$ cat config.mk
export PLATFORM = asap7
export DESIGN_NAME = timer_bank
export DESIGN_NICKNAME = d
export VERILOG_FILES = /design/src/rtl/timer_bank.sv
export SDC_FILE = /design/constraint.sdc
export NUM_CORES = 1
export LEC_CHECK = 0
export ABC_AREA = 1
export BUFFER_PORTS_ARGS = -buffer_cell BUFx2_ASAP7_75t_R
export CAP_MARGIN = 20
export CORE_MARGIN = 2
export CORE_UTILIZATION = 55
export CORNER = WC
export DETAILED_ROUTE_END_ITERATION = 16
export PLACE_DENSITY = 0.87
export SLEW_MARGIN = 20
export SYNTH_ARGS = -nofsm -noshare
export SYNTH_HDL_FRONTEND = slang
export SYNTH_SLANG_ARGS = --single-unit
$ cat constraint.sdc
# times in ps, capacitances in fF
create_clock -name clk -period 1310 [get_ports clk]
set_input_delay 393 -clock clk [delete_from_list [all_inputs] [get_ports clk]]
set_output_delay 393 -clock clk [all_outputs]
set_load 0.5 [all_outputs]
$ cat src/rtl/timer_bank.sv
// timer_bank: CHANNELS independent programmable down/up timers behind one register window.
// Defining TIMER_BANK_PRESCALE_EN adds an 8-bit per-channel prescaler in CTRL[15:8].
module timer_bank #(
  parameter int CHANNELS = 2,
  parameter int WIDTH    = 32
) (
  input  logic                clk,
  input  logic                reset,
  input  logic [7:0]          addr,
  input  logic                we,
  input  logic [WIDTH-1:0]    din,
  output logic [WIDTH-1:0]    dout,
  output logic [CHANNELS-1:0] irq,
  output logic                irq_any
);
  typedef enum logic [1:0] {S_IDLE = 2'd0, S_LOAD = 2'd1, S_CNT = 2'd2} state_e;

  localparam logic [1:0] MODE_RELOAD = 2'b01;
  localparam logic [1:0] MODE_FREE   = 2'b10;
  localparam logic [1:0] REG_CTRL    = 2'd0;
  localparam logic [1:0] REG_PRESET  = 2'd1;
  localparam logic [1:0] REG_COUNT   = 2'd2;
  localparam logic [1:0] REG_STATUS  = 2'd3;

  logic [5:0] sel_ch;
  logic [1:0] sel_reg;
  assign sel_ch  = addr[7:2];
  assign sel_reg = addr[1:0];

  logic [WIDTH-1:0]    ctrl_rd   [CHANNELS];
  logic [WIDTH-1:0]    preset_rd [CHANNELS];
  logic [WIDTH-1:0]    count_rd  [CHANNELS];
  logic [CHANNELS-1:0] pend_rd;

  for (genvar g = 0; g < CHANNELS; g++) begin : g_ch
    state_e           state_q, state_d;
    logic             en_q, en_d, im_q, im_d, pend_q, pend_d;
    logic [1:0]       mode_q, mode_d;
    logic [WIDTH-1:0] preset_q, preset_d, count_q, count_d, ctrl_val;
    logic             wr_ch, wr_ctrl, wr_preset, wr_status;
    logic             en_eff, step, fire, drop_en;

    assign wr_ch     = we && (sel_ch == 6'(g));
    assign wr_ctrl   = wr_ch && (sel_reg == REG_CTRL);
    assign wr_preset = wr_ch && (sel_reg == REG_PRESET);
    assign wr_status = wr_ch && (sel_reg == REG_STATUS);
    // A CTRL write that sets EN starts LOAD on that very edge.
    assign en_eff    = wr_ctrl ? din[0] : en_q;

`ifdef TIMER_BANK_PRESCALE_EN
    logic [7:0] psc_q, psc_d, pcnt_q, pcnt_d;
    assign step = (pcnt_q == psc_q);

    always_comb begin
      psc_d  = wr_ctrl ? din[15:8] : psc_q;
      pcnt_d = '0;
      if (state_q == S_CNT && en_q && !step) pcnt_d = pcnt_q + 8'd1;
    end

    always_ff @(posedge clk or posedge reset) begin
      if (reset) begin
        psc_q  <= '0;
        pcnt_q <= '0;
      end else begin
        psc_q  <= psc_d;
        pcnt_q <= pcnt_d;
      end
    end
`else
    assign step = 1'b1;
`endif

    always_comb begin
      state_d = state_q;
      count_d = count_q;
      fire    = 1'b0;
      drop_en = 1'b0;
      case (state_q)
        S_IDLE: if (en_eff) state_d = S_LOAD;
        S_LOAD: begin
          count_d = (mode_q == MODE_FREE) ? '0 : preset_q;
          state_d = S_CNT;
        end
        S_CNT: begin
          if (!en_q) begin
            state_d = S_IDLE;
          end else if (step) begin
            if (mode_q == MODE_FREE) begin
              count_d = count_q + WIDTH'(1);
              fire    = &count_q;
            end else if (count_q > WIDTH'(1)) begin
              count_d = count_q - WIDTH'(1);
            end else begin
              count_d = '0;
              fire    = 1'b1;
              if (mode_q == MODE_RELOAD) begin
                state_d = S_LOAD;
              end else begin
                drop_en = 1'b1;
                state_d = S_IDLE;
              end
            end
          end
        end
        default: state_d = S_IDLE;
      endcase
    end

    // CPU writes override the hardware EN clear; a hardware set overrides W1C.
    always_comb begin
      en_d   = en_q;
      mode_d = mode_q;
      im_d   = im_q;
      if (wr_ctrl) begin
        en_d   = din[0];
        mode_d = din[2:1];
        im_d   = din[3];
      end else if (drop_en) begin
        en_d = 1'b0;
      end
      preset_d = wr_preset ? din : preset_q;
      pend_d   = fire | (pend_q & ~(wr_status & din[0]));
    end

    always_ff @(posedge clk or posedge reset) begin
      if (reset) begin
        state_q  <= S_IDLE;
        en_q     <= 1'b0;
        mode_q   <= '0;
        im_q     <= 1'b0;
        preset_q <= '0;
        count_q  <= '0;
        pend_q   <= 1'b0;
      end else begin
        state_q  <= state_d;
        en_q     <= en_d;
        mode_q   <= mode_d;
        im_q     <= im_d;
        preset_q <= preset_d;
        count_q  <= count_d;
        pend_q   <= pend_d;
      end
    end

    always_comb begin
      ctrl_val      = '0;
      ctrl_val[0]   = en_q;
      ctrl_val[2:1] = mode_q;
      ctrl_val[3]   = im_q;
`ifdef TIMER_BANK_PRESCALE_EN
      ctrl_val[15:8] = psc_q;
`endif
    end

    assign ctrl_rd[g]   = ctrl_val;
    assign preset_rd[g] = preset_q;
    assign count_rd[g]  = count_q;
    assign pend_rd[g]   = pend_q;
    assign irq[g]       = pend_q & im_q;
  end

  assign irq_any = |irq;

  // Unimplemented channel indices fall through to zero.
  always_comb begin
    dout = '0;
    for (int i = 0; i < CHANNELS; i++) begin
      if (sel_ch == 6'(i)) begin
        case (sel_reg)
          REG_CTRL:   dout = ctrl_rd[i];
          REG_PRESET: dout = preset_rd[i];
          REG_COUNT:  dout = count_rd[i];
          default:    dout = {{(WIDTH-1){1'b0}}, pend_rd[i]};
        endcase
      end
    end
  end
endmodule

$ cat asap7_excerpts/config.mk
# Excerpt of asap7/config.mk
# The design's config.mk overrides what is set with ?=.
export DONT_USE_CELLS          = *x1p*_ASAP7* *xp*_ASAP7*
export DONT_USE_CELLS          += SDF* ICG*
export IO_PLACER_H             ?= M4
export IO_PLACER_V             ?= M5
export MIN_ROUTING_LAYER       ?= M2
export MIN_CLK_ROUTING_LAYER   ?= M4
export MAX_ROUTING_LAYER       ?= M7
$ cat asap7_excerpts/tech.lef
# Excerpt of asap7/lef/asap7_tech_1x_201209.lef
LAYER M1
  TYPE ROUTING ;
  DIRECTION VERTICAL ;
  PITCH 0.036 ;
  WIDTH 0.018 ;
END M1
LAYER M2
  TYPE ROUTING ;
  DIRECTION HORIZONTAL ;
  WIDTH 0.018 ;
  PITCH 0.045 0.036 ;
END M2
LAYER M3
  TYPE ROUTING ;
  DIRECTION VERTICAL ;
  PITCH 0.036 ;
  WIDTH 0.018 ;
END M3
LAYER M4
  TYPE ROUTING ;
  DIRECTION HORIZONTAL ;
  PITCH 0.048 ;
  WIDTH 0.024 ;
END M4
LAYER M5
  TYPE ROUTING ;
  DIRECTION VERTICAL ;
  PITCH 0.048 ;
  WIDTH 0.024 ;
END M5
LAYER M6
  TYPE ROUTING ;
  DIRECTION HORIZONTAL ;
  PITCH 0.064 ;
  WIDTH 0.032 ;
END M6
LAYER M7
  TYPE ROUTING ;
  DIRECTION VERTICAL ;
  PITCH 0.064 ;
  WIDTH 0.032 ;
  TYPE ROUTING ;
  DIRECTION VERTICAL ;
END M7
# Excerpt of asap7/lef/asap7sc7p5t_28_R_1x_220121a.lef
SITE asap7sc7p5t
  CLASS CORE ;
  SIZE 0.054 BY 0.270 ;
END asap7sc7p5t
$ cat asap7_excerpts/setRC.tcl
# Excerpt of asap7/setRC.tcl
# kohm/um and fF/um, for estimates until the routed wires are extracted.
set_layer_rc -layer M2 -resistance 4.62311E-02 -capacitance 1.84542E-01
set_layer_rc -layer M3 -resistance 3.63251E-02 -capacitance 1.53955E-01
set_layer_rc -layer M4 -resistance 2.03083E-02 -capacitance 1.89434E-01
set_layer_rc -layer M5 -resistance 1.93005E-02 -capacitance 1.71593E-01
set_layer_rc -layer M6 -resistance 1.18619E-02 -capacitance 1.76146E-01
set_layer_rc -layer M7 -resistance 1.25311E-02 -capacitance 1.47030E-01
set_wire_rc -signal -resistance 3.23151E-02 -capacitance 1.73323E-01
set_wire_rc -clock -resistance 5.13971E-02 -capacitance 1.44549E-01
$ cat asap7_excerpts/cells.lib
/* Excerpt of the cell library that the flow read, with its values unchanged. It holds, for a
   selection of cell families, the type with the most total area after synthesis of run 1. It also
   covers part of the worst setup path after layout of run 1. Delay tables are given for some arcs
   of that path, cut to the rows and columns near its slews and loads. Where several tables fit an
   arc's edges, the slowest sets its delay; tables that set no delay on this path are left out. The
   other tables are samples, cut to their first index points. Units and nominal conditions, the same
   in each file, are given once. Other cells, attributes and tables are omitted. */
/* asap7/lib/NLDM/asap7sc7p5t_AO_RVT_SS_nldm_211120.lib.gz */
library (asap7sc7p5t_AO_RVT_SS_nldm_211120) {
  delay_model : table_lookup;
  capacitive_load_unit (1,ff);
  leakage_power_unit : "1pW";
  time_unit : "1ps";
  voltage_unit : "1V";
  input_threshold_pct_fall : 50;
  input_threshold_pct_rise : 50;
  nom_temperature : 100;
  nom_voltage : 0.63;
  output_threshold_pct_fall : 50;
  output_threshold_pct_rise : 50;
  slew_lower_threshold_pct_fall : 10;
  slew_lower_threshold_pct_rise : 10;
  slew_upper_threshold_pct_fall : 90;
  slew_upper_threshold_pct_rise : 90;
  operating_conditions (PVT_0P63V_100C) {
    process : 1;
    temperature : 100;
    voltage : 0.63;
  }
  lu_table_template (delay_template_7x7_x1) {
    variable_1 : input_net_transition;
    variable_2 : total_output_net_capacitance;
  }
  cell (AO22x1_ASAP7_75t_R) {
    area : 0.13122;
    pin (Y) {
      direction : output;
      function : "(A1 * A2) + (B1 * B2)";
      timing () {
        related_pin : "B2";
        timing_sense : positive_unate;
        timing_type : combinational;
        when : "(!A1 * A2 * B1)";
        cell_rise (delay_template_7x7_x1) {
          index_1 ("20, 40");
          index_2 ("0.72, 1.44, 2.88");
          values ( \
            "34.4405, 40.0802, 50.075", \
            "40.7423, 46.3818, 56.3882" \
          );
        }
      }
    }
    pin (A1) {
      direction : input;
      capacitance : 0.347415;
    }
    pin (A2) {
      direction : input;
      capacitance : 0.380679;
    }
    pin (B1) {
      direction : input;
      capacitance : 0.36981;
    }
    pin (B2) {
      direction : input;
      capacitance : 0.395381;
    }
  }
}
/* asap7/lib/NLDM/asap7sc7p5t_INVBUF_RVT_SS_nldm_220122.lib.gz */
library (asap7sc7p5t_INVBUF_RVT_SS_nldm_211120) {
  lu_table_template (delay_template_7x7_x1) {
    variable_1 : input_net_transition;
    variable_2 : total_output_net_capacitance;
  }
  cell (BUFx2_ASAP7_75t_R) {
    area : 0.0729;
    pin (Y) {
      direction : output;
      function : "A";
      timing () {
        related_pin : "A";
        timing_sense : positive_unate;
        timing_type : combinational;
        cell_rise (delay_template_7x7_x1) {
          index_1 ("10, 20, 40");
          index_2 ("1.44, 2.88");
          values ( \
            "26.3042, 31.6256", \
            "29.897, 35.1704", \
            "36.702, 41.9959" \
          );
        }
      }
    }
    pin (A) {
      direction : input;
      capacitance : 0.5065;
    }
  }
  cell (INVx1_ASAP7_75t_R) {
    area : 0.04374;
    pin (Y) {
      direction : output;
      function : "!A";
      timing () {
        related_pin : "A";
        timing_sense : negative_unate;
        timing_type : combinational;
        cell_rise (delay_template_7x7_x1) {
          index_1 ("20, 40");
          index_2 ("1.44, 2.88");
          values ( \
            "20.0288, 29.3156", \
            "26.8262, 36.9058" \
          );
        }
      }
    }
    pin (A) {
      direction : input;
      capacitance : 0.578766;
    }
  }
}
/* asap7/lib/NLDM/asap7sc7p5t_SEQ_RVT_SS_nldm_220123.lib */
library (asap7sc7p5t_SEQ_RVT_SS_nldm_220123) {
  power_lut_template (passive_power_template_7x1) {
    variable_1 : input_transition_time;
  }
  cell (DFFASRHQNx1_ASAP7_75t_R) {
    area : 0.37908;
    leakage_power () {
      value : 4004.39;
    }
    pin (QN) {
      direction : output;
      function : "IQN";
    }
    pin (CLK) {
      direction : input;
      capacitance : 0.433982;
      internal_power () {
        when : "(!D * !RESETN * !SETN * !QN)";
        rise_power (passive_power_template_7x1) {
          index_1 ("5, 10, 20");
          values ( \
            "0.212268, 0.210696, 0.208206" \
          );
        }
      }
    }
    pin (D) {
      direction : input;
      capacitance : 0.527811;
    }
    pin (RESETN) {
      direction : input;
      capacitance : 0.704025;
    }
    pin (SETN) {
      direction : input;
      capacitance : 1.02641;
    }
    ff (IQN,IQNN) {
      clear : "!SETN";
      clocked_on : "CLK";
      next_state : "!D";
      preset : "!RESETN";
    }
  }
}
/* asap7/lib/NLDM/asap7sc7p5t_SIMPLE_RVT_SS_nldm_211120.lib.gz */
library (asap7sc7p5t_SIMPLE_RVT_SS_nldm_211120) {
  lu_table_template (delay_template_7x7_x1) {
    variable_1 : input_net_transition;
    variable_2 : total_output_net_capacitance;
  }
  power_lut_template (power_template_7x7_x1) {
    variable_1 : input_transition_time;
    variable_2 : total_output_net_capacitance;
  }
  cell (AND2x2_ASAP7_75t_R) {
    area : 0.08748;
    pin (Y) {
      direction : output;
      function : "(A * B)";
      timing () {
        related_pin : "B";
        timing_sense : positive_unate;
        timing_type : combinational;
        cell_rise (delay_template_7x7_x1) {
          index_1 ("20, 40");
          index_2 ("11.52, 23.04");
          values ( \
            "67.4141, 104.511", \
            "73.6516, 110.788" \
          );
        }
      }
    }
    pin (A) {
      direction : input;
      capacitance : 0.447496;
    }
    pin (B) {
      direction : input;
      capacitance : 0.490388;
    }
  }
  cell (NAND2x1_ASAP7_75t_R) {
    area : 0.08748;
    leakage_power () {
      value : 1019.9;
    }
    pin (Y) {
      direction : output;
      function : "(!A) + (!B)";
    }
    pin (A) {
      direction : input;
      capacitance : 0.924899;
    }
    pin (B) {
      direction : input;
      capacitance : 0.924444;
    }
  }
  cell (NOR2x1_ASAP7_75t_R) {
    area : 0.08748;
    leakage_power () {
      value : 1352.53;
    }
    pin (Y) {
      direction : output;
      function : "(!A * !B)";
      internal_power () {
        related_pin : "B";
        rise_power (power_template_7x7_x1) {
          index_1 ("5, 10, 20");
          index_2 ("0.72, 1.44");
          values ( \
            "0.179063, 0.181669", \
            "0.174262, 0.177388", \
            "0.170389, 0.172932" \
          );
        }
      }
    }
    pin (A) {
      direction : input;
      capacitance : 0.940205;
    }
    pin (B) {
      direction : input;
      capacitance : 0.955654;
    }
  }
}
==> Use of the excerpt's cells after synthesis of run 1 <==
{ "synth_cells_by_type": {"columns": ["cell_type", "count", "area_um2"], "rows": [
  ["DFFASRHQNx1", 142, 53.829],
  ["NOR2x1", 290, 25.369],
  ["NAND2x1", 184, 16.096],
  ["AO22x1", 95, 12.466],
  ["INVx1", 186, 8.136],
  ["BUFx2", 75, 5.468],
  ["AND2x2", 27, 2.362],
  ["other types (26)", 654, 73.760],
  ["total", 1653, 197.486]
]} }

==> Cell delays on the worst setup path of the routed design of run 1 <==
With extracted wires. A load is pins plus wire; the timer also models wire resistance, so a delay can differ from the table's value at that load.
{ "layout_launch": {"path_kind": "input -> output", "port_arrival_ps": 393.0} }
{ "layout_arcs": {"columns": ["cell_type", "pins", "edge_in_out", "input_wire_delay_ps", "input_transition_ps", "load_fF", "arc_delay_ps", "t_out_ps"], "rows": [
  ["BUFx2", "A to Y", "fall to fall", 0.1, 0.2, 3.51, 32.3, 425.4],
  ["INVx1", "A to Y", "fall to rise", 0.3, 25.5, 1.58, 22.8, 448.5],
  ["AND2x2", "B to Y", "rise to rise", 0.1, 29.5, 21.17, 97.3, 545.9],
  ["BUFx6f", "A to Y", "rise to rise", 9.2, 169.9, 27.82, 78.5, 633.6],
  ["AO22x1", "B1 to Y", "rise to rise", 14.2, 92.2, 0.67, 47.0, 694.8],
  ["AO22x1", "B2 to Y", "rise to rise", 0.1, 20.4, 0.63, 33.8, 728.7],
  ["BUFx2", "A to Y", "rise to rise", 0.1, 18.6, 0.96, 27.6, 756.3]
]} }
{ "layout_path_end": {"t_arrival_ps": 756.5, "t_required_ps": 917.0, "path_slack_ps": 160.5} }

==> results of run 1 <==
==> cell families (layout without fill, tap and decap cells) <==
logic type                Yosys count  after routing  share of synthesized area, %
buffers and inverters             312            328                          9.46
AOI/OAI and AO/OA                 503            503                          28.5
other                               1            142                        0.0221
DFF                               142            142                          27.3
and+or+nand+nor                   654            654                          31.4
xor gates and xnor gates           41             41                          3.34
==> worst paths after layout <==
check,cells after the start,to,start
hold reg to reg,1,g_ch[1].count_q[1],g_ch[1].count_q[1]
hold / removal,1,g_ch[1].count_q[1],g_ch[1].count_q[1]
setup / recovery,7,dout[17],addr[1]
setup reg to reg,9,g_ch[0].count_q[21],g_ch[0].mode_q[0]
min in group asynchronous,2,g_ch[1].preset_q[31],reset
max in group asynchronous,4,g_ch[0].im_q,reset
==> worst register-to-register path, stage by stage, from the launching register on <==
cell and delay, ps:
DFFASRHQNx1_ASAP7_75t_R 99, INVx1_ASAP7_75t_R 41, NOR2x1_ASAP7_75t_R 85, INVx1_ASAP7_75t_R 35
BUFx2_ASAP7_75t_R 102, OAI21x1_ASAP7_75t_R 128, BUFx2_ASAP7_75t_R 123, AOI21x1_ASAP7_75t_R 53
OAI21x1_ASAP7_75t_R 27, AOI21x1_ASAP7_75t_R 27
==> state kept, by name (all words and copies together) (netlist names) <==
| signal | cells |
|---|---|
| g_ch.count_q | 64 |
| g_ch.en_q | 2 |
| g_ch.im_q | 2 |
| g_ch.mode_q | 4 |
| g_ch.pend_q | 2 |
| g_ch.preset_q | 64 |
| g_ch.state_q | 4 |
==> Yosys cell counts <==
library cell             number
OR2x2_ASAP7_75t_R             2
AND4x1_ASAP7_75t_R            7
NOR3x1_ASAP7_75t_R           11
NAND3x1_ASAP7_75t_R          28
AO31x2_ASAP7_75t_R            1
BUFx4f_ASAP7_75t_R            5
NOR2x1_ASAP7_75t_R          290
AOI21x1_ASAP7_75t_R          87
TIEHIx1_ASAP7_75t_R           1
BUFx6f_ASAP7_75t_R           10
AOI211x1_ASAP7_75t_R          5
OAI21x1_ASAP7_75t_R          75
OA21x2_ASAP7_75t_R           78
NAND2x1_ASAP7_75t_R         184
NOR2x2_ASAP7_75t_R            8
BUFx3_ASAP7_75t_R            26
XOR2x1_ASAP7_75t_R            1
BUFx5_ASAP7_75t_R             1
XOR2x2_ASAP7_75t_R           40
BUFx2_ASAP7_75t_R            75
BUFx4_ASAP7_75t_R             3
OR4x1_ASAP7_75t_R             5
AO22x1_ASAP7_75t_R           95
AND3x1_ASAP7_75t_R           62
OAI22x1_ASAP7_75t_R          13
AO21x1_ASAP7_75t_R          132
INVx1_ASAP7_75t_R           186
AND2x2_ASAP7_75t_R           27
DFFASRHQNx1_ASAP7_75t_R     142
AOI22x1_ASAP7_75t_R          17
INVx2_ASAP7_75t_R             6
OR3x1_ASAP7_75t_R             8
NAND2x2_ASAP7_75t_R          22
==> cell usage in the layout, fill, tap and decap left out, types with 75 or more instances in the layout <==
| cell type | synthesis | layout |
|---|---|---|
| NOR2x1_ASAP7_75t_R | 290 | 290 |
| INVx1_ASAP7_75t_R | 186 | 185 |
| NAND2x1_ASAP7_75t_R | 184 | 184 |
| DFFASRHQNx1_ASAP7_75t_R | 142 | 142 |
| TIEHIx1_ASAP7_75t_R | 1 | 142 |
| AO21x1_ASAP7_75t_R | 132 | 130 |
| AO22x1_ASAP7_75t_R | 95 | 95 |
| BUFx2_ASAP7_75t_R | 75 | 93 |
| AOI21x1_ASAP7_75t_R | 87 | 87 |
| OA21x2_ASAP7_75t_R | 78 | 78 |
| OAI21x1_ASAP7_75t_R | 75 | 75 |
==> power breakdown <==
group | total (mW) | internal [mW] | switching, mW | leakage [nW]
Sequential | 0.193 | 0.129 | 0.0631 | 362
Clock | 0.0934 | 0.0495 | 0.0439 | 93.0
Combinational | 0.364 | 0.146 | 0.216 | 1540
Total | 0.650 | 0.325 | 0.323 | 2000
==> final cells by class <==
class                      instances  area share [%]
clock buffer                      20            1.76
clock inverter                    12           0.504
inverter                         192            4.04
multi-input combinational       1198            59.2
sequential                       142            25.5
tap                              138            1.91
tie                              142            2.94
timing repair buffer             104            4.10
==> routing by layer <==
layer | track usage, % | wire length [µm] | part of all wire, %
M7 | 0 | 0 | 0
M6 | 0 | 0 | 0
M5 | 1.85 | 85 | 1.8
M4 | 4.57 | 832 | 18
M3 | 20.1 | 2220 | 47
M2 | 24.9 | 1580 | 34
==> impl_summary.md, run 1 <==
Routing
The number of nets with antenna violations after detailed routing is 0. The number of remaining DRC errors is 0. Summing over every cut layer, the via total after detailed routing is 15312.

The average wire per standard cell is around 2.4 µm. The total routed wirelength is between 4 and 5 mm. The starting DRC count in detailed routing is 400. The post-detailed-route via-to-cell ratio is 7.86. The first detailed-routing pass took 4 iterations.

STA
Across all setup checks in the final design, the least slack found is 161 ps. The routed design could run at a clock period as short as between 1000 and 1500 ps. The number of max-slew violations in the final report is 0. Setup repair after global routing left no endpoint under its margin. The slew at the pin closest to its max-slew limit is roughly 240 ps. The worst clock skew is 9.05 ps. The worst hold margin is 103 ps. The sum of negative setup slack is 0 ps.

The number of setup violations in the final report is 0. The post-route clock period utilization is 87.7%. The relative max-transition margin is a little under a quarter. The final-report hold violation count is 0. Static timing analysis puts the maximum clock frequency at 870 MHz.

CTS
The clock input transition at the sequential cells of the worst setup and hold paths is 24 ps. The cell at the root of the clock tree is BUFx4_ASAP7_75t_R. The maximum number of buffers from clock root to sink is 2. Counting the buffers created by CTS gives 17. The count of H-tree levels built during CTS is 4. The number of gates resized after CTS was 0. The CTS tree is built. The clock reaches the later pin of the worst-skew pair after 129 ps. The number of hold buffers added after CTS was 0.

Post-CTS timing repair inserted 0 buffers for setup. The total number of clock tree sinks is 142.

GRT
The first global-routing pass estimated 7.22 mm of wire. Entering global routing, the biggest net connects 78 pins. The total grt overflow is 0.

The number of global-route vias before repair is around 13000. The total global routing track utilization is between 10% and 20%.

Die
78 I/O pins were placed. The initial utilization of the core area, before any placement, comes to 56.2%. The y dimension of the die is between 20 and 25 µm. The die area is 527 µm².

The die is 22.9 µm wide. After floorplanning, the core was divided into 69 placement rows. The core footprint is 351 µm².

Synth
By area the synthesized netlist is led by DFFASRHQNx1_ASAP7_75t_R 27%, NOR2x1_ASAP7_75t_R 13%, NAND2x1_ASAP7_75t_R 8.2%. Summing the sequential cell areas from Yosys gives 27.3% of the chip area. The number of distinct library cells after synthesis is 33. The total number of yosys warnings is 1. The netlist area before placement is 197 µm². The number of storage elements in the synthesis netlist is 142. The synthesized instance count is 1653.

The proportion of netlist area held by the largest area contributor is 27.3%. The synthesized design spends more area on one cell type than any other, namely DFFASRHQNx1_ASAP7_75t_R. Averaged over all synthesized cells, the footprint is about 0.12 µm².

Status
The flow ran to the end, and the final reports show no timing, DRC or antenna violations.

Min path
The tightest min-delay check is of the reg2reg type.

Finish
The growth of design area from synthesis to finish is 6.83%. Summing all flip-flop and latch instances after layout gives around 54 µm². The number of nets at the end of the flow is 1840. The post-route core utilization is 60.1%. The share of cells above drive strength 1 is 17.8%.

In the final layout, the multi-input gates occupy between 100 and 150 µm². The final non-filler cell area is 211 µm². The number of antenna diodes in the final layout is 0.

The finished layout holds 1948 standard cells, fillers aside. The layout has 1648 filler cells.

Place
The post-detailed-placement cell area is 205 µm². At the placement stage, the worst setup path has a slack of 156 ps. Port buffering added between 70 and 80 buffers. The last weighted congestion value of the routability-driven placer is 0.617. The post-placement cell count is 1912. The post-detailed-placement half-perimeter wirelength is 3.71 mm.

Worst setup path
The kind of start point of the critical path is a primary input. The buffering stage count on the worst path with inverters included is 4. Data on the critical path arrives at its endpoint at 756 ps. The delay of the slowest cell on the worst path is slightly below 100 ps. STA classifies the critical path endpoint as an output port. The dominant delay contributor by cell family on the critical path is buffers and inverters.

The critical path is of the in2out type. The register-to-register setup slack is about 550 ps. The critical path goes through BUFx2 > INVx1 > AND2x2 > BUFx6f > AO22x1 > AO22x1 > BUFx2.

Of all nets on the critical path, the largest fanout is between 50 and 60. The required time of the critical path is 917 ps. The critical path's slowest cell is AND2x2_ASAP7_75t_R.

Power and ir drop
Across the VDD grid, the largest voltage drop is 0.00157 V. The analysis attributes to cell leakage a power of ~2000 nW. Dividing total power by cell area gives a power density of ~3000 nW/µm². The overall power is ~0.65 mW.

Flow run
The count of maximum capacitance violations is 0.
Note: power is estimated with default switching activity, not from simulation.
==> inputs of run 2 (changes only) <==
- CORE_MARGIN: 2 -> 1
==> impl_summary.md, run 2 (synthesis results as in run 1) <==
GRT
The number of global-route vias before repair was 13631 (+1.4%). The total grt overflow was 0 (unchanged). The largest net degree at the start of global routing is 85 (+9.0%). The global-route wire length before repair came to 7.27 mm (+0.57%). The total global routing track utilization is 13.0% (+2.5 points).

CTS
The count of H-tree levels built during CTS came to 4 (unchanged). The cell at the root of the clock tree is BUFx4_ASAP7_75t_R. The total setup buffers inserted after CTS is 0 (unchanged).

The CTS tree is built. The quantity of gates resized following cts is 0 (unchanged). The number of CTS-inserted buffers was 17 (unchanged). The clock input transition at the sequential cells of the worst setup and hold paths is 24 ps (about the same).

The worst-skew pair later-pin latency is 128 ps (about the same). The maximum number of buffers from clock root to sink came to 2 (unchanged). The cts-stage hold buffer count came to 0 (unchanged). The total number of clock tree sinks is 142 (unchanged).

Min path
The instance count along the most critical hold path was 1 (unchanged). The startpoint identified for the worst hold timing path is g_ch[1].count_q[1]. The path with the worst hold slack has its endpoint at g_ch[1].count_q[1]. The path class of the tightest hold or removal check is reg2reg.

Routing
The starting DRC count in detailed routing is 481 (+20%). The via count is 15244 (-0.44%). The post-detailed-route via-to-cell ratio was 7.81 (-0.60%).

The number of nets with antenna violations after detailed routing is 0 (unchanged). The number of remaining DRC errors is 0 (unchanged). The total routed wirelength is 4.69 mm (-0.45%).

The number of optimization iterations in the first detailed-route pass is 4 (unchanged). The average wire per standard cell is 2.41 µm (-0.60%).

STA
Setup repair after global routing left no endpoint under its margin. The minimum clock period is 1167 ps (+17.4 ps). The slew at the pin closest to its max-slew limit was 244 ps (+0.378 ps). The number of setup violations in the final report is 0 (unchanged). The maximum clock frequency is 857 MHz (-1.5%). The sum of negative setup slack was 0 ps (unchanged). The post-route clock period utilization is 89.1% (+1.3 points). The relative max-transition margin was 23.7% (-0.12 points). The final-report hold violation count is 0 (unchanged).

The number of max-slew violations in the final report is 0 (unchanged). The worst clock skew is 8.55 ps (-0.506 ps). The worst-case setup margin in the final layout is 143 ps (-17.4 ps).

Power and ir drop
The static leakage is 2030 nW (+2.0%). The power per cell area is 3090 nW/µm² (+0.49%). The highest ir drop seen on vdd is 0.00135 V (-14%).

Status
The flow ran to the end, and the final reports show no timing, DRC or antenna violations.

Worst setup path
The top fanout value on the critical path came to 47 (-7.8%). The capture instance of the worst register-to-register path is g_ch[0].count_q[21]. The startpoint of the worst-slack reg-to-reg timing path is g_ch[0].count_q[16].

The setup path with the least slack is of type in2out. The arrival time at the worst endpoint was 774 ps (+17 ps). The required time of the critical path is 917 ps (about the same).

STA classifies the critical path startpoint as a primary input. The worst setup path is captured at an output port. The worst-case reg-to-reg path depth came to 9 (unchanged). The register-to-register setup slack is 644 ps (+91 ps).

Finish
The share of cells above drive strength 1 is 18.0% (+0.14 points). The growth of design area from synthesis to finish is 7.49%. The largest registers in the layout are g_ch.count_q x64, g_ch.preset_q x64. The final standard cell count with taps included and fillers excluded is 1951 (+0.15%). The library cells used most frequently in the layout, excluding fill and tap cells, are 290 x NOR2x1_ASAP7_75t_R, 185 x INVx1_ASAP7_75t_R, 184 x NAND2x1_ASAP7_75t_R. The number of nets at the end of the flow was 1844 (+0.22%). Leaving out fill and tap cells, the most frequent cell in the layout is NOR2x1_ASAP7_75t_R. The post-route core utilization is 60.3% (+0.20 points). The antenna diode instance count was 0 (unchanged).

Place
The post-detailed-placement half-perimeter wirelength is 3.66 mm (-1.4%). The post-placement setup slack was 158 ps (+1.93 ps). The post-placement cell count is 1912 (unchanged). The last weighted congestion value of the routability-driven placer is 0.626 (+1.3%).

The count of input and output buffers was 77 (unchanged).

Die
The core footprint was 352 µm² (+0.29%). The effective utilization at floorplan was 56.1% (-0.16 points). The total I/O pin count came to 78 (unchanged). The die area is 439 µm² (-17%). The die extent in x is 20.9 µm (-8.7%). The standard-cell row count is 69 (unchanged). The y dimension of the die was 20.9 µm (-8.7%).

Flow run
The count of maximum capacitance violations was 0 (unchanged).
run 2: critical path, cell delays in order:
cell and delay [ps]:
BUFx2_ASAP7_75t_R 32, INVx1_ASAP7_75t_R 23, AND2x2_ASAP7_75t_R 115, BUFx6f_ASAP7_75t_R 81
AO22x1_ASAP7_75t_R 45, AO22x1_ASAP7_75t_R 36, BUFx2_ASAP7_75t_R 27
run 2: layout make-up:
cell class	instances	area, µm²
timing repair buffer	108	9.64
fill	1733	140
tie	142	6.21
tap	138	4.02
inverter	192	8.53
sequential	142	53.8
multi-input combinational	1198	125
clock buffer	24	4.51
clock inverter	7	0.598
run 2: routing by layer:
layer / GRT usage (%) / routed length (µm)
M2: 31.6 / 1560
M3: 26.1 / 2290
M4: 3.86 / 769
M5: 1.92 / 71
M6: 0 / 0
M7: 0 / 0
run 2: worst max path at each step:
stage                       start            endpoint  slack (ps)  depth (start not counted)
after floorplan             reset  g_ch[0].count_q[0]         240                          1
final                     addr[1]            dout[16]         143                          7
after global routing      addr[1]            dout[14]         132                          7
after CTS                 addr[1]            dout[15]         158                          7
after detailed placement  addr[1]            dout[15]         158                          7
after global placement    addr[1]            dout[14]         163                          7
run 2: per-stage QoR:
stage	hold slack, ps	power [mW]	area [µm²]
after floorplan	95.6	0.526	204
after global placement	99.8	0.544	205
after detailed placement	101	0.552	205
after CTS	101	0.650	210
after global routing	103	0.678	212
final	101	0.657	212
run 2: power by group:
group	internal, mW	switching [mW]
Combinational	0.148	0.216
Sequential	0.129	0.0636
Clock	0.0573	0.0412
